$ cat src/rtl/mem_trace.sv
// Store-trace capture FIFO for the multicycle CPU: one record per rising edge of memwrite.
// Optional idle watchdog is built when MEM_TRACE_WDOG_EN is defined.
module mem_trace #(
    parameter int DEPTH   = 8,
    parameter int TIMEOUT = 64
) (
    input  logic                     clk,
    input  logic                     reset,
    input  logic                     memwrite,
    input  logic [31:0]              dataaddr,
    input  logic [31:0]              writedata,
    input  logic [31:0]              pc,
    output logic                     rd_valid,
    input  logic                     rd_ready,
    output logic [31:0]              rd_addr,
    output logic [31:0]              rd_data,
    output logic [31:0]              rd_pc,
    output logic [$clog2(DEPTH):0]   count,
    output logic                     overflow,
    output logic                     timeout
);

    localparam int AW = $clog2(DEPTH);
    localparam logic [AW:0]   CNT_FULL = DEPTH[AW:0];
    localparam logic [AW:0]   CNT_ONE  = 1;
    localparam logic [AW-1:0] PTR_ONE  = 1;

    typedef struct packed {
        logic [31:0] addr;
        logic [31:0] data;
        logic [31:0] pc;
    } rec_t;

    rec_t          mem [DEPTH];
    rec_t          wr_rec, head_q, head_d;
    logic [AW-1:0] wr_ptr, rd_ptr, rd_ptr_nx;
    logic [AW:0]   cnt_q, cnt_d;
    logic          mw_q, capture, full, pop, push, ovf_q, last_out;

    assign wr_rec   = '{addr: dataaddr, data: writedata, pc: pc};
    assign capture  = memwrite & ~mw_q;
    assign full     = (cnt_q == CNT_FULL);
    assign rd_valid = (cnt_q != '0);
    assign pop      = rd_valid & rd_ready;
    // A pop frees a slot in the same cycle, so a full FIFO still accepts the store.
    assign push     = capture & (~full | pop);
    assign rd_ptr_nx = pop ? rd_ptr + PTR_ONE : rd_ptr;
    // Head comes from the incoming store when nothing older will remain after this edge.
    assign last_out = (cnt_q == '0) | (pop & (cnt_q == CNT_ONE));

    always_comb begin
        cnt_d = cnt_q;
        if (push && !pop)      cnt_d = cnt_q + CNT_ONE;
        else if (pop && !push) cnt_d = cnt_q - CNT_ONE;
    end

    // Read outputs are registered so they hold their last value once the FIFO empties.
    always_comb begin
        head_d = head_q;
        if (cnt_d != '0) begin
            if (last_out) head_d = wr_rec;
            else          head_d = mem[rd_ptr_nx];
        end
    end

    always_ff @(posedge clk or negedge reset) begin
        if (!reset) begin
            mw_q   <= 1'b0;
            wr_ptr <= '0;
            rd_ptr <= '0;
            cnt_q  <= '0;
            ovf_q  <= 1'b0;
            head_q <= '0;
        end else begin
            mw_q   <= memwrite;
            rd_ptr <= rd_ptr_nx;
            cnt_q  <= cnt_d;
            head_q <= head_d;
            if (push) wr_ptr <= wr_ptr + PTR_ONE;
            if (capture && full && !pop) ovf_q <= 1'b1;
        end
    end

    always_ff @(posedge clk) begin
        if (push) mem[wr_ptr] <= wr_rec;
    end

    assign rd_addr  = head_q.addr;
    assign rd_data  = head_q.data;
    assign rd_pc    = head_q.pc;
    assign count    = cnt_q;
    assign overflow = ovf_q;

`ifdef MEM_TRACE_WDOG_EN
    logic [31:0] idle_q, idle_inc;
    logic        tmo_q;

    assign idle_inc = (idle_q == '1) ? idle_q : idle_q + 32'd1;

    // A capture in the expiry cycle clears the counter and suppresses the flag.
    always_ff @(posedge clk or negedge reset) begin
        if (!reset) begin
            idle_q <= '0;
            tmo_q  <= 1'b0;
        end else if (capture) begin
            idle_q <= '0;
        end else begin
            idle_q <= idle_inc;
            if (idle_inc >= 32'(TIMEOUT)) tmo_q <= 1'b1;
        end
    end

    assign timeout = tmo_q;
`else
    assign timeout = 1'b0;
`endif

endmodule

$ cat config.mk
export PLATFORM = asap7
export DESIGN_NAME = mem_trace
export DESIGN_NICKNAME = d
export VERILOG_FILES = /design/src/rtl/mem_trace.sv
export SDC_FILE = /design/constraint.sdc
export NUM_CORES = 1
export LEC_CHECK = 0
export ABC_AREA = 1
export BUFFER_PORTS_ARGS = -buffer_cell BUFx2_ASAP7_75t_R
export CORE_AREA = 1 1 33.6 33.8
export CORNER = BC
export DETAILED_ROUTE_END_ITERATION = 7
export DIE_AREA = 0 0 34.6 34.8
export PLACE_DENSITY_LB_ADDON = 0.08
export SLEW_MARGIN = 10
export SYNTH_ARGS = -nofsm -noshare
export SYNTH_HDL_FRONTEND = slang
export SYNTH_SLANG_ARGS = --single-unit
$ cat constraint.sdc
# times in ps, capacitances in fF
create_clock -name clk -period 780 [get_ports clk]
set_input_delay 0 -clock clk [delete_from_list [all_inputs] [get_ports clk]]
set_output_delay 0 -clock clk [all_outputs]
set_load 2 [all_outputs]
==> flow_results.org, run 1 <==
** Status
- The flow ran to the end, but the final reports show violations.
- The checks that failed: slew limit.

** Setup path
- Worst endpoint data arrival time :: between 500 and 600 ps
- STA classifies the critical path endpoint as a register.
- The critical path is of the reg -> reg type.
- Together, buffers and inverters on the worst path number 2.
- The critical path starts at count[0].
- R2R setup slack :: approximately 260 ps
- Data on the critical path is required at its endpoint by between 800 and 900 ps.
- The largest individual stage delay along the critical path comes from the cell XOR2x2_ASAP7_75t_R.
- STA classifies the critical path startpoint as a register.
- Cells traversed along the worst timing path :: NAND2x2 > OAI21x1 > NOR2x2 > NAND2x1 > XOR2x2 > INVx4 > BUFx3 > AOI21x1 > OAI21x1 > AOI21x1
- Max Fanout on Critical Path :: between 40 and 50
- Crit path largest cell delay :: 82 ps
- Largest delay share family, worst path :: buffers and inverters
- The startpoint identified for the worst register-to-register timing path is count[0].

** Synth
- Instance count of the mapped netlist :: around 5,000
- Of the post-synthesis cell area, the dominant cell type holds 0.3278.
- In this run the mean area of a mapped cell was ~0.13 um^2.
- Post-synthesis xor/xnor area fraction :: 0.001878
- Sequential area share after synthesis :: 0.3877
- Cell taking the most area after synthesis :: DFFHQNx1_ASAP7_75t_R
- Of the total synthesized cell area, the portion taken by full adders, half adders and majority gates is 0.
- Number of synthesis warnings :: 1
- Synth cell types :: 24
- Combinational family with the most area after synthesis :: compound AO/OA/AOI/OAI gates
- After synthesis, the cell types taking the most area are DFFHQNx1_ASAP7_75t_R (33%), AOI21x1_ASAP7_75t_R (20%), OA21x2_ASAP7_75t_R (11%).
- Simple-gate area share of the yosys netlist :: 0.1397
- The compound-gate portion of the synthesized area was 0.3961.
- Synthesized cell area :: just under 700 um^2
- Synthesis inferred about 900 register bits.

** Global route
- The first global-routing pass estimated 23.83 mm of wire.
- Grt ovf :: 0
- Pin count of the biggest net entering global routing :: approximately 110
- Number of global-route vias before repair :: between 40,000 and 50,000
- GRT Total Usage :: 0.1507

** Power
- Of the total power, combinational logic draws 0.583.
- Maximum vdd drop :: around 11 mV
- Internal Pwr Total :: between 7 and 8 mW
- The share of total power dissipated in sequential elements is 0.311.
- The share of total power dissipated in the clock network is 0.106.
- Summed over all cells, the static leakage comes to ~400 nW.
- Summed over all nets, the switching power comes to between 5 and 6 mW.
- Total power divided by cell area :: roughly 17,000 mW/mm^2
- Of the total power, the share spent switching nets is 0.4307.
- The design draws about 13 mW.

** Floorplanning
- Die span in x :: 34.60 um
- After floorplanning, the core was divided into 121 placement rows.
- For this configuration, the core starts out at a cell density of 0.6423.
- The region available for standard cell placement spans ~0.0011 mm^2.
- Die height :: 34.80 um
- DIE AREA :: roughly 0.0012 mm^2
- Number of ports placed on the die boundary :: 203

** Flow run
- Number of violations of the max-capacitance limit :: 0

** Route
- Vias/cell :: a little over 8
- Detailed routing placed a total of ~7.6 mm of wire on M3.
- Iteration-0 DRC count of the detailed router :: just over 700
- The count of nets left with antenna violations once routing finished came out at 0.
- After detailed routing, the number of remaining DRC violations is 0.
- Total iterations of the first detailed-routing run :: 4
- M2 wire length :: 5.820 mm
- Dividing the detail-routed wire length by the instance count gives between 2 and 3 um.
- Routed length on M4 :: between 1.5 and 2 mm
- Vias post-DR :: 48,797
- Routed wire length :: about 15 mm

** Place
- Placed standard-cell area :: between 600 and 700 um^2
- After detailed placement, the design holds a cell count of between 5,000 and 6,000.
- Detailed placement ended at an HPWL of between 7 and 8 mm.
- Buffers added on ports :: 201
- The congestion estimate from routability-driven global placement came to 0.5347.

** Clocking
- CTS built an H-tree with a depth of 2.
- Worst skew pair latency :: 85 ps
- In this run the post-CTS setup repair buffer count came out at 0.
- Clk buf depth :: 3
- Number of cells upsized or downsized after cts :: 0
- TritonCTS built the clock tree.
- Root buffer cell :: BUFx8_ASAP7_75t_R
- In this run, CTS created clock tree buffers numbering 46.
- Post-CTS clock slew at the launch and capture registers of the worst setup and hold paths :: roughly 23 ps
- CTS hold repair buffers :: between 600 and 700
- Number of clock sinks :: between 800 and 900

** Timing
- Transition time of the tightest slew-check pin :: approximately 330 ps
- Fin. max-slew vios :: 15
- Setup repair after global routing left no endpoint under its margin.
- Post-route minimum period :: between 500 and 600 ps
- Dividing the final minimum period by the clock period gives 0.6664.
- Setup total negative slack on the finished layout was measured at 0 ps.
- Hold violation total from the final report :: 0
- Final setup viols :: 0
- On the final layout, the worst clock skew is about 11 ps.
- For this run, the top clock speed supported by timing is 1924 MHz.
- Slew margin rel. :: -0.03800

** Worst hold path
- Hold_sp :: writedata[16]
- In this run the worst hold path is classified as in -> reg.

** Finish
- Signed area change from the synthesized netlist to the final layout :: 9.818%
- The number of antenna diodes in the final layout is 0.
- NumNets Final :: roughly 5,700
- After routing the design area is ~750 um^2.
- In the final layout, the share of cells above drive strength 1 is 0.3250.
- After the flow finishes, the layout carries non-filler instances totaling 5,971.
per-stage QoR:
stage               hold slack (ps)  setup slack, ps  utilization
floorplan                    -16.90            507.4            -
global placement              2.995            294.0       0.6375
detailed placement            3.008            285.4       0.6375
CTS                       0.0009368            279.4       0.7038
global route                 0.3135            255.8       0.7053
finish                        3.987            260.2       0.7053
logic make-up (layout without fill, tap and decap cells):
family	Yosys count	in the layout
other cells	2	109
compound gates	2416	2416
buf+inv	775	1252
flops	876	876
xor+xnor	8	8
simple gates	1007	1007
worst register-to-register path, stage by stage (launching register included):
cell and delay, ps:
DFFASRHQNx1_ASAP7_75t_R 64, NAND2x2_ASAP7_75t_R 16, OAI21x1_ASAP7_75t_R 43, NOR2x2_ASAP7_75t_R 21, NAND2x1_ASAP7_75t_R 13, XOR2x2_ASAP7_75t_R 83
INVx4_ASAP7_75t_R 83, BUFx3_ASAP7_75t_R 97, AOI21x1_ASAP7_75t_R 58, OAI21x1_ASAP7_75t_R 10, AOI21x1_ASAP7_75t_R 13
path summary, 6_finish.rpt:
check / endpoint / depth (start not counted)
max in group asynchronous: rd_addr[8] / 6
max reg2reg: rd_data[7] / 10
max: rd_data[7] / 10
min in group asynchronous: rd_pc[15] / 6
min: mem[0][48] / 8
min reg2reg: mem[3][87] / 2
cell usage after synthesis (all sizes together):
cell       number
AOI21        1158
NAND2         793
NAND3           1
AND2            5
DFFHQN        768
INV           214
TIEHI           1
XOR2            8
BUF           561
AO31            1
TIELO           1
AO21            3
DFFASRHQN     108
OA21          768
OAI21         486
NOR3           96
NOR2          112
power by group through the flow:
stage	Combinational [mW]	Clock [mW]	Sequential, mW
global placement	6.98	0	3.97
floorplan	6.09	0	3.93
finish	7.37	1.34	3.92
detailed placement	7.03	0	3.98
global route	7.62	1.39	3.97
CTS	7.21	1.34	3.92
layer usage:
| layer | share of wire | global-route usage | vias to the layer above |
|---|---|---|---|
| M7 | 0 | 0 | - |
| M3 | 0.50 | 0.3083 | 3052 |
| M4 | 0.11 | 0.02706 | 201 |
| M5 | 0.015 | 0.01749 | 0 |
| M1 | - | - | 18009 |
| M2 | 0.38 | 0.3821 | 27535 |
| M6 | 0 | 0 | 0 |
cells in the final DEF, fill, tap and decap left out, types with 5 or more instances in the layout:
master                   synthesis  final
BUFx6f_ASAP7_75t_R               2     32
DFFASRHQNx1_ASAP7_75t_R        108    108
BUFx16f_ASAP7_75t_R              0     49
INVx4_ASAP7_75t_R                0      6
TIEHIx1_ASAP7_75t_R              1    108
BUFx12_ASAP7_75t_R               0      8
NOR3x1_ASAP7_75t_R              96     96
BUFx3_ASAP7_75t_R               25     32
BUFx8_ASAP7_75t_R                0      7
XOR2x2_ASAP7_75t_R               8      8
NOR2x1_ASAP7_75t_R             111    111
NAND2x2_ASAP7_75t_R              4     16
INVx1_ASAP7_75t_R              210    210
AND2x2_ASAP7_75t_R               5      5
NAND2x1_ASAP7_75t_R            789    777
AOI21x1_ASAP7_75t_R           1158   1158
OA21x2_ASAP7_75t_R             768    768
BUFx2_ASAP7_75t_R              533    893
OAI21x1_ASAP7_75t_R            486    486
INVx3_ASAP7_75t_R                1      7
DFFHQNx1_ASAP7_75t_R           768    768
area by class of cell:
class / instances / area, um^2
clock inverter: 11 / 0.8748
multi-input combinational: 3431 / 368.1
tie: 109 / 4.768
timing repair buffer: 953 / 73.51
clock buffer: 74 / 19.84
inverter: 214 / 9.506
tap: 303 / 8.835
fill: 5507 / 313.5
sequential: 876 / 264.9
state kept, by name, summed over array words and instances (netlist names):
register,flops
mem,768
count,4
rd_data,32
mw_q,1
rd_pc,32
wr_ptr,3
overflow,1
rd_ptr,3
rd_addr,32
Power figures use the tool's default switching activity.
==> run 2: changes to the inputs <==
--- a/config.mk
+++ b/config.mk
@@ -5,12 +5,12 @@
 export SDC_FILE = /design/constraint.sdc
 export NUM_CORES = 1
 export LEC_CHECK = 0
-export ABC_AREA = 1
+export ABC_AREA = 0
 export BUFFER_PORTS_ARGS = -buffer_cell BUFx2_ASAP7_75t_R
-export CORE_AREA = 1 1 33.6 33.8
+export CORE_AREA = 1 1 32.6 32.8
 export CORNER = BC
 export DETAILED_ROUTE_END_ITERATION = 7
-export DIE_AREA = 0 0 34.6 34.8
+export DIE_AREA = 0 0 33.6 33.8
 export PLACE_DENSITY_LB_ADDON = 0.08
 export SLEW_MARGIN = 10
 export SYNTH_ARGS = -nofsm -noshare
==> constraint.sdc (replaced) <==
# times in ps, capacitances in fF
create_clock -name clk -period 540 [get_ports clk]
set_input_delay 0 -clock clk [delete_from_list [all_inputs] [get_ports clk]]
set_output_delay 0 -clock clk [all_outputs]
set_load 2 [all_outputs]
==> run 2 against run 1 <==
- the flow still finishes with violations (slew limit)
- non-clock buffer count increased by 43
- global-route usage hardly changed
- combinational power increased by 7.2%
- die area decreased by 5.7%
- first-iteration DRC count grew 26%
- synthesized cell count decreased by 10%
- synthesized area shrank 10%
- critical endpoint is now rd_data[21]
- largest power group unchanged
==> flow_results.org, run 2 <==
** Global route
- The total grt overflow came to 0 (unchanged).
- The number of global-route vias before repair is 40,146 (-7.7%).
- The global router's overall resource usage was 0.1503 (-0.0004721).
- The pin count of the biggest net entering global routing came to 337 (+200%).
- The global-route wire length before repair was 22.11 mm (-7.2%).

** Synth
- Mean post-synth cell area :: 0.1350 um^2 (+0.49%)
- Sequential area share after synthesis :: 0.4307 (+0.04301)
- Share of async-settable or async-resettable flops after synthesis :: 0.1233 (unchanged)
- The synthesized instance count is 4,554 (-10%).
- Sorting the synthesized cells by how often they occur yields AO21x1_ASAP7_75t_R (1,077), NOR2x1_ASAP7_75t_R (791), DFFHQNx1_ASAP7_75t_R (768), BUFx2_ASAP7_75t_R (378), INVx1_ASAP7_75t_R (155).
- Among all cell types in the netlist, the one instantiated most often is AO21x1_ASAP7_75t_R.
- Synthesized flop and latch total :: 876 (unchanged)
- The number of library cell types mapped by synthesis came to 39 (+63%).
- The largest total area in the synthesized netlist belongs to DFFHQNx1_ASAP7_75t_R.
- The total of warnings raised by yosys is 1 (unchanged).
- Largest cells by area after synthesis :: DFFHQNx1_ASAP7_75t_R (36%), AO21x1_ASAP7_75t_R (15%), NOR2x1_ASAP7_75t_R (11%)
- The area share of the largest cell type after synthesis is 0.3641 (+0.03636).
- In the synthesized netlist the dominant register cell turns out to be DFFHQNx1_ASAP7_75t_R.
- Synthesized cell area :: 615.0 um^2 (-10%)

** Place
- The placed cell count was 4,722 (-9.1%).
- The area of placed instances was 612.5 um^2 (-9.7%).
- Final estimated routing congestion in global placement :: 0.5558 (+3.9%)
- The half-perimeter wire length after detailed placement is 7.417 mm (-3.5%).
- The count of buffers from port buffering came to 201 (unchanged).

** Setup path
- Standard cell with the maximum stage delay on the critical path :: AND2x4_ASAP7_75t_R
- Critical setup path kind :: reg -> reg
- Max Fanout on Critical Path :: 133 (+180%)
- CP Launch Type :: register
- Walking the worst path, the cells encountered are AND4x2 > OAI21x1 > AND2x4 > AO32x1 > AOI211x1 > OA31x2.
- CP Capture Type :: register
- R2R setup slack :: 114 ps (-146 ps)
- The critical path data arrival time is 487 ps (-94 ps).
- The stage delay of the slowest cell on the critical path was 64 ps (-18 ps).
- Largest delay share family, worst path :: compound AO/OA/AOI/OAI gates
- The count of buffer and inverter cells on the critical path is 0 (-2).
- The required time of the critical path came to 601 ps (-240 ps).

** Status
- The run finished, with violations left.
- Violations in the final reports :: slew limit

** Route
- Wire per inst :: 2.632 um (+2.6%)
- The count of nets left with antenna violations after detail routing is 0 (unchanged).
- Detailed-route DRC error count :: 0 (unchanged)
- Vias/cell :: 8.161 (-0.14%)
- Routed wire length :: 14.55 mm (-5.0%)
- The via count of the routed design was 45,113 (-7.5%).
- Iteration-0 DRC count of the detailed router :: 892 (+26%)
- The number of iterations in the first detailed-routing pass was 7 (+3).

** Worst hold path
- The min-delay analysis places its worst path in the category in -> async.

** Floorplanning
- The effective utilization at floorplan is 0.6173 (-0.02491).
- The die extent in y is 33.80 um (-2.9%).
- Site Rows :: 117 (-3.3%)
- The number of placed I/O pins is 203 (unchanged).
- The floorplan die width is 33.60 um (-2.9%).
- DIE AREA :: 0.001136 mm^2 (-5.7%)
- Placeable core region :: 996.2 um^2 (-6.4%)

** Power
- The static power due to leakage is 374.9 nW (-6.9%).
- The largest voltage drop on the vdd net is 15.54 mV (+41%).
- Total power divided by cell area :: 22,760 mW/mm^2 (+35%)
- The total power after layout was 15.58 mW (+23%).

** Finish
- The fraction of final layout cells sized beyond drive strength 1 came to 0.2921 (-0.03291).
- Post-route insts no fill :: 5,528 (-7.4%)
- The number of flip-flops under the largest register name is 768 (unchanged).
- Most frequent cells in the layout :: AO21x1_ASAP7_75t_R (1,077), BUFx2_ASAP7_75t_R (930), NOR2x1_ASAP7_75t_R (791), DFFHQNx1_ASAP7_75t_R (768), INVx1_ASAP7_75t_R (154)
- Relative to the synthesized area, the layout overhead comes to 11.35%.
- Register ranked first by flip-flop count :: mem
- Leaving out fill and tap cells, the most frequent cell in the layout is AO21x1_ASAP7_75t_R.
- Diode insertion count for antenna repair :: 0 (unchanged)
- The number of nets in the layout was 5,298 (-7.6%).
- Final design area excluding fillers :: 684.8 um^2 (-8.7%)

** Clocking
- The number of buffers added by the clock tree synthesis step came to 45 (-2.2%).
- Number of cells upsized or downsized after cts :: 0 (unchanged)
- Worst skew pair latency :: 80 ps (-5 ps)
- The buffers inserted during post-CTS setup optimization came to 0 (unchanged).
- The clock sink count came to 876 (unchanged).
- The number of buffers on the longest clock path was 3 (unchanged).
- The clock-pin slew reported for the worst setup and hold paths after clock tree synthesis was 16 ps (-7 ps).
- H-tree levels :: 2 (unchanged)
- CTS tree :: done
- The tree is rooted in a BUFx8_ASAP7_75t_R.

** Timing
- Setup repair after global routing left no endpoint under its margin.
- The post-route clock period utilization was 0.7883 (+0.1219).
- Post-Route Skew :: 9.149 ps (-1.853 ps)
- The count of pins over their slew limit was 63 (+48).
- Final setup viols :: 0 (unchanged)
- The number of hold violations in the final report is 0 (unchanged).
- The transition time at the pin with the least slew margin came to 368.7 ps (+36.59 ps).
- Setup TNS :: 0 ps (unchanged)
- Max Clk Rate :: 2349 MHz (+22%)
- The remaining max-slew budget at the tightest pin was -0.1523 (-0.1143).
- The final critical delay including setup and external delays is 425.7 ps (-94.14 ps).

** Flow run
- The total of max-cap violations is 0 (unchanged).
## run 2: changes by cell type in the layout (fill, tap and decap cells not counted), moves of 75 or more
cell and change:
AND2x2_ASAP7_75t_R +76, AO21x1_ASAP7_75t_R +1075, AO221x1_ASAP7_75t_R +149, AOI211x1_ASAP7_75t_R +75, AOI21x1_ASAP7_75t_R -1060, NAND2x1_ASAP7_75t_R -659, NOR2x1_ASAP7_75t_R +680, NOR3x1_ASAP7_75t_R -96
OA21x2_ASAP7_75t_R -643, OA31x2_ASAP7_75t_R +75, OAI21x1_ASAP7_75t_R -407, OR2x2_ASAP7_75t_R +77
## run 2: logic make-up (layout without fill, tap and decap cells)
logic type	count (synthesis)	in the layout	synth area share
other	2	109	0.0001422
AO/OA/AOI/OAI	1840	1840	0.3237
buffers and inverters	663	1237	0.07645
AND/OR/NAND/NOR	1166	1166	0.1672
flip-flops	876	876	0.4307
XOR/XNOR	7	7	0.001825
## run 2: through the flow
| stage | hold slack, ps | setup WS (ps) | utilization |
|---|---|---|---|
| after global placement | 6.555 | 156.7 | 0.6146 |
| after CTS | 0.01550 | 146.9 | 0.6874 |
| after detailed placement | 6.729 | 153.2 | 0.6148 |
| after floorplan | -16.90 | 297.0 | - |
| after global routing | 0.4894 | 134.5 | 0.6874 |
| final | 3.453 | 114.3 | 0.6874 |
## run 2: timing repair
action / 4_1_cts / 5_1_grt
endpoints found under the hold margin: 981 / 0
endpoints found under the setup margin: 0 / 0
hold buffers: 722 / 0
## run 2: final timing paths
check,startpoint,endpoint,depth (start not counted)
max,count[0],rd_data[21],6
min,reset,rd_addr[4],7
max reg2reg,count[0],rd_data[21],6
min reg2reg,mem[7][95],mem[7][95],2
max in group asynchronous,reset,rd_pc[5],8
min in group clk,writedata[16],mem[5][48],8
## run 2: worst reg2reg max path: cells and delay by family (launching register included)
family           cells  stage delay (ps)
AND/OR/NAND/NOR      2              118
AO/OA/AOI/OAI        4              236
flip-flops           1               53
## run 2: final cells by class
cell class	count	area, um^2
clock buffers	72	18.28
clock inverters	12	1.443
fillers	5227	311.4
inverters	157	6.926
multi-input cells	3013	304.2
flip-flops and latches	876	264.9
well taps	293	8.544
tie cells	109	4.768
repair buffers	996	75.82
## run 2: layer usage
| metal | vias to the layer above | GRT usage | wire length, um |
|---|---|---|---|
| M1 | 16903 | - | - |
| M2 | 24932 | 0.3729 | 5390 |
| M3 | 3035 | 0.3144 | 7187 |
| M4 | 241 | 0.02084 | 1674 |
| M5 | 2 | 0.02338 | 296 |
| M6 | 0 | 0 | 1 |
| M7 | - | 0 | 0 |
## run 2: power by group
| group | total, mW | switching (mW) | internal (mW) |
|---|---|---|---|
| Clock | 1.85 | 0.893 | 0.959 |
| Combinational | 7.90 | 3.74 | 4.16 |
| Sequential | 5.83 | 0.967 | 4.86 |
| Total | 15.6 | 5.60 | 9.98 |
==> run 3: changes to the inputs <==
--- a/config.mk
+++ b/config.mk
@@ -5,12 +5,12 @@
 export SDC_FILE = /design/constraint.sdc
 export NUM_CORES = 1
 export LEC_CHECK = 0
-export ABC_AREA = 0
+export ABC_AREA = 1
 export BUFFER_PORTS_ARGS = -buffer_cell BUFx2_ASAP7_75t_R
-export CORE_AREA = 1 1 32.6 32.8
+export CORE_AREA = 1 1 34.3 34.5
 export CORNER = BC
 export DETAILED_ROUTE_END_ITERATION = 7
-export DIE_AREA = 0 0 33.6 33.8
+export DIE_AREA = 0 0 35.3 35.5
 export PLACE_DENSITY_LB_ADDON = 0.08
 export SLEW_MARGIN = 10
 export SYNTH_ARGS = -nofsm -noshare
==> constraint.sdc (replaced) <==
# times in ps, capacitances in fF
create_clock -name clk -period 435 [get_ports clk]
set_input_delay 0 -clock clk [delete_from_list [all_inputs] [get_ports clk]]
set_output_delay 0 -clock clk [all_outputs]
set_load 2 [all_outputs]
==> run 3 against run 2 <==
- the flow now finishes without violations
- clock skew increased by 0.089 ps
- combinational power up 65%
- hold slack improved by 2.1 ps
- first-iteration DRC count fell by 20%
==> flow_results.org, run 3 (synthesized netlist as in run 1, its figures left out) <==
** Finish
- The register with the most flip-flops in the final layout is mem.
- The fraction of final layout cells sized beyond drive strength 1 was 0.3442 (+0.05212).
- Sequential cell area in the final layout :: 264.9 um^2 (unchanged)
- Leading cell type in the layout, fill and taps excluded :: AOI21x1_ASAP7_75t_R
- Compared with the post-synthesis result, the final layout area differs by 12.11%.
- The number of flip-flops under the largest register name is 768 (unchanged).
- The total area of multi-input combinational cells is 368.1 um^2 (+21%).
- The number of diodes added for antenna fixing is 0 (unchanged).
- In the layout the commonest cells are AOI21x1_ASAP7_75t_R (1,158), BUFx2_ASAP7_75t_R (901), NAND2x1_ASAP7_75t_R (777), OA21x2_ASAP7_75t_R (768), DFFHQNx1_ASAP7_75t_R (768).
- Filler instances :: 5,751 (+10%)
- NumNets Final :: 5,896 (+11%)
- Final design area excluding fillers :: 766.0 um^2 (+12%)

** Timing
- The minimum setup slack in the final design came to 53.40 ps (-60.91 ps).
- The worst hold slack after final layout was 5.528 ps (+2.075 ps).
- Fin. max-slew vios :: 0 (-100%)
- Final setup viols :: 0 (unchanged)
- Transition time of the tightest slew-check pin :: 243.0 ps (-125.7 ps)
- Max Clk Rate :: 2621 MHz (+12%)
- The final total negative setup slack was 0 ps (unchanged).
- The remaining max-slew budget at the tightest pin is 0.2405 (+0.3929).
- The final critical delay including setup and external delays is 381.6 ps (-44.09 ps).
- Setup repair after global routing left no endpoint under its margin.
- Final worst-path cycle share :: 0.8772 (+0.08893)
- The number of hold violations in the final report is 0 (unchanged).
- The clock skew came to 9.238 ps (+0.08903 ps).

** Clocking
- Root buffer cell :: BUFx8_ASAP7_75t_R
- The count of cells resized by post-cts repair is 0 (unchanged).
- CTS hold repair buffers :: 687 (-4.8%)
- The clock-pin slew reported for the worst setup and hold paths after clock tree synthesis is 17 ps (about the same).
- TritonCTS built the clock tree.
- The clock sink count is 876 (unchanged).
- Setup fix buffers added after clock tree synthesis :: 0 (unchanged)
- The number of levels in the clock H-tree was 2 (unchanged).
- The number of buffers on the longest clock path is 3 (unchanged).
- Worst skew pair latency :: 80 ps (about the same)
- Cts bufs inserted :: 47 (+4.4%)

** Route
- Routed length on M4 :: 1.741 mm (+4.0%)
- The M3 wirelength from detailed routing was 7.736 mm (+7.6%).
- Wire per inst :: 2.610 um (-0.84%)
- The total wire length was 16.03 mm (+10%).
- The number of iterations in the first detailed-routing pass came to 4 (-3).
- The mean number of vias per cell was 8.092 (-0.84%).
- M2 wire length :: 6.323 mm (+17%)
- The count of nets left with antenna violations after detail routing is 0 (unchanged).
- The initial detailed-routing violation count was 716 (-20%).
- Detailed-route DRC error count :: 0 (unchanged)
- Vias post-DR :: 49,704 (+10%)

** Global route
- GRT Total Usage :: 0.1521 (+0.001809)
- Global-route wire length before repair :: 24.72 mm (+12%)
- The number of global-route vias before repair came to 44,491 (+11%).
- The pin count of the biggest net entering global routing was 61 (-82%).
- Grt ovf :: 0 (unchanged)

** Setup path
- The maximum fanout count along the critical path was 24 (-82%).
- R2R setup slack :: 53 ps (-61 ps)
- The worst setup path is of the reg -> reg kind.
- Req. time, crit path :: 494 ps (-107 ps)
- CP Capture Type :: register
- CP Launch Type :: register
- The critical path data arrival time was 441 ps (-46 ps).

** Place
- The placer's final routability congestion estimate is 0.5613 (+0.99%).
- The half-perimeter wire length after detailed placement was 9.652 mm (+30%).
- Buffers added on ports :: 201 (unchanged)
- Worst Setup Slack post-DPL :: 80.99 ps (-72.19 ps)
- The area of placed instances was 695.7 um^2 (+14%).

** Worst hold path
- The worst hold path belongs to the class in -> reg.

** Floorplanning
- The area of the core came to 0.001105 mm^2 (+11%).
- The die extent in y was 35.50 um (+5.0%).
- The number of placed I/O pins was 203 (unchanged).
- The effective utilization at floorplan is 0.6185 (+0.001134).
- DIE AREA :: 0.001253 mm^2 (+10%)
- Die span in x :: 35.30 um (+5.1%)
- Site Rows :: 123 (+5.1%)

** Power
- The static power due to leakage was 422.7 nW (+13%).
- Total power divided by cell area :: 29,210 mW/mm^2 (+28%)
- Total Power Consumption :: 22.37 mW (+44%)
- The largest voltage drop on the vdd net was 11.57 mV (-26%).

** Flow run
- The total of max-cap violations was 0 (unchanged).

** Status
- Run status :: finished clean
## run 3: cell count changes in the layout (fill, tap and decap cells not counted), sizes merged, moves of 77 or more
cell / delta
OAI21: +407
OR2: -77
AO221: -149
AO21: -1074
OA21: +643
NOR3: +95
NOR2: -679
AND2: -78
BUF: +131
AOI21: +1060
NAND2: +672
## run 3: cell type report
cell class	instances	area share
Clock buffer	82	0.02596
Clock inverter	5	0.0004759
Inverter	214	0.01241
Multi-Input combinational cell	3431	0.4805
Sequential cell	876	0.3458
Tap cell	308	0.01173
Tie cell	109	0.006224
Timing Repair Buffer	1117	0.1169
## run 3: final timing paths
kind,startpoint,endpoint,cells past startpoint
max in group asynchronous,reset,rd_data[30],8
setup / recovery,count[0],rd_pc[24],10
setup reg to reg,count[0],rd_pc[24],10
hold reg to reg,mem[6][0],mem[6][0],2
min in group asynchronous,reset,rd_pc[6],7
hold / removal,pc[25],mem[3][25],7
## run 3: metrics by stage
step / std cells / util
2_1_floorplan: 5191 / -
3_3_place_gp: 5368 / 0.6297
3_5_place_dp: 5368 / 0.6297
4_1_cts: 6142 / 0.6934
5_1_grt: 6142 / 0.6934
6_report: 6142 / 0.6934
## run 3: critical path: stages, from the launching register on
cell                     delay, ps
DFFASRHQNx1_ASAP7_75t_R         64
NAND2x2_ASAP7_75t_R             15
OAI21x1_ASAP7_75t_R             43
NOR2x2_ASAP7_75t_R              20
NAND2x1_ASAP7_75t_R             13
XOR2x2_ASAP7_75t_R              49
INVx4_ASAP7_75t_R               41
BUFx6f_ASAP7_75t_R              32
AOI21x1_ASAP7_75t_R             23
OAI21x1_ASAP7_75t_R              9
AOI21x1_ASAP7_75t_R             11
## run 3: per-layer routing
| metal | vias to the layer above | GRT usage | part of all wire |
|---|---|---|---|
| M1 | 18340 | - | - |
| M2 | 28017 | 0.3968 | 0.39 |
| M3 | 3135 | 0.3035 | 0.48 |
| M4 | 208 | 0.02536 | 0.11 |
| M5 | 4 | 0.01636 | 0.014 |
| M6 | 0 | 0 | 0 |
| M7 | - | 0 | 0 |
## run 3: power breakdown
part	switching (mW)	internal, mW	total (mW)
Combinational	7.52	5.43	13.0
Sequential	1.27	5.79	7.05
Clock	1.10	1.27	2.37
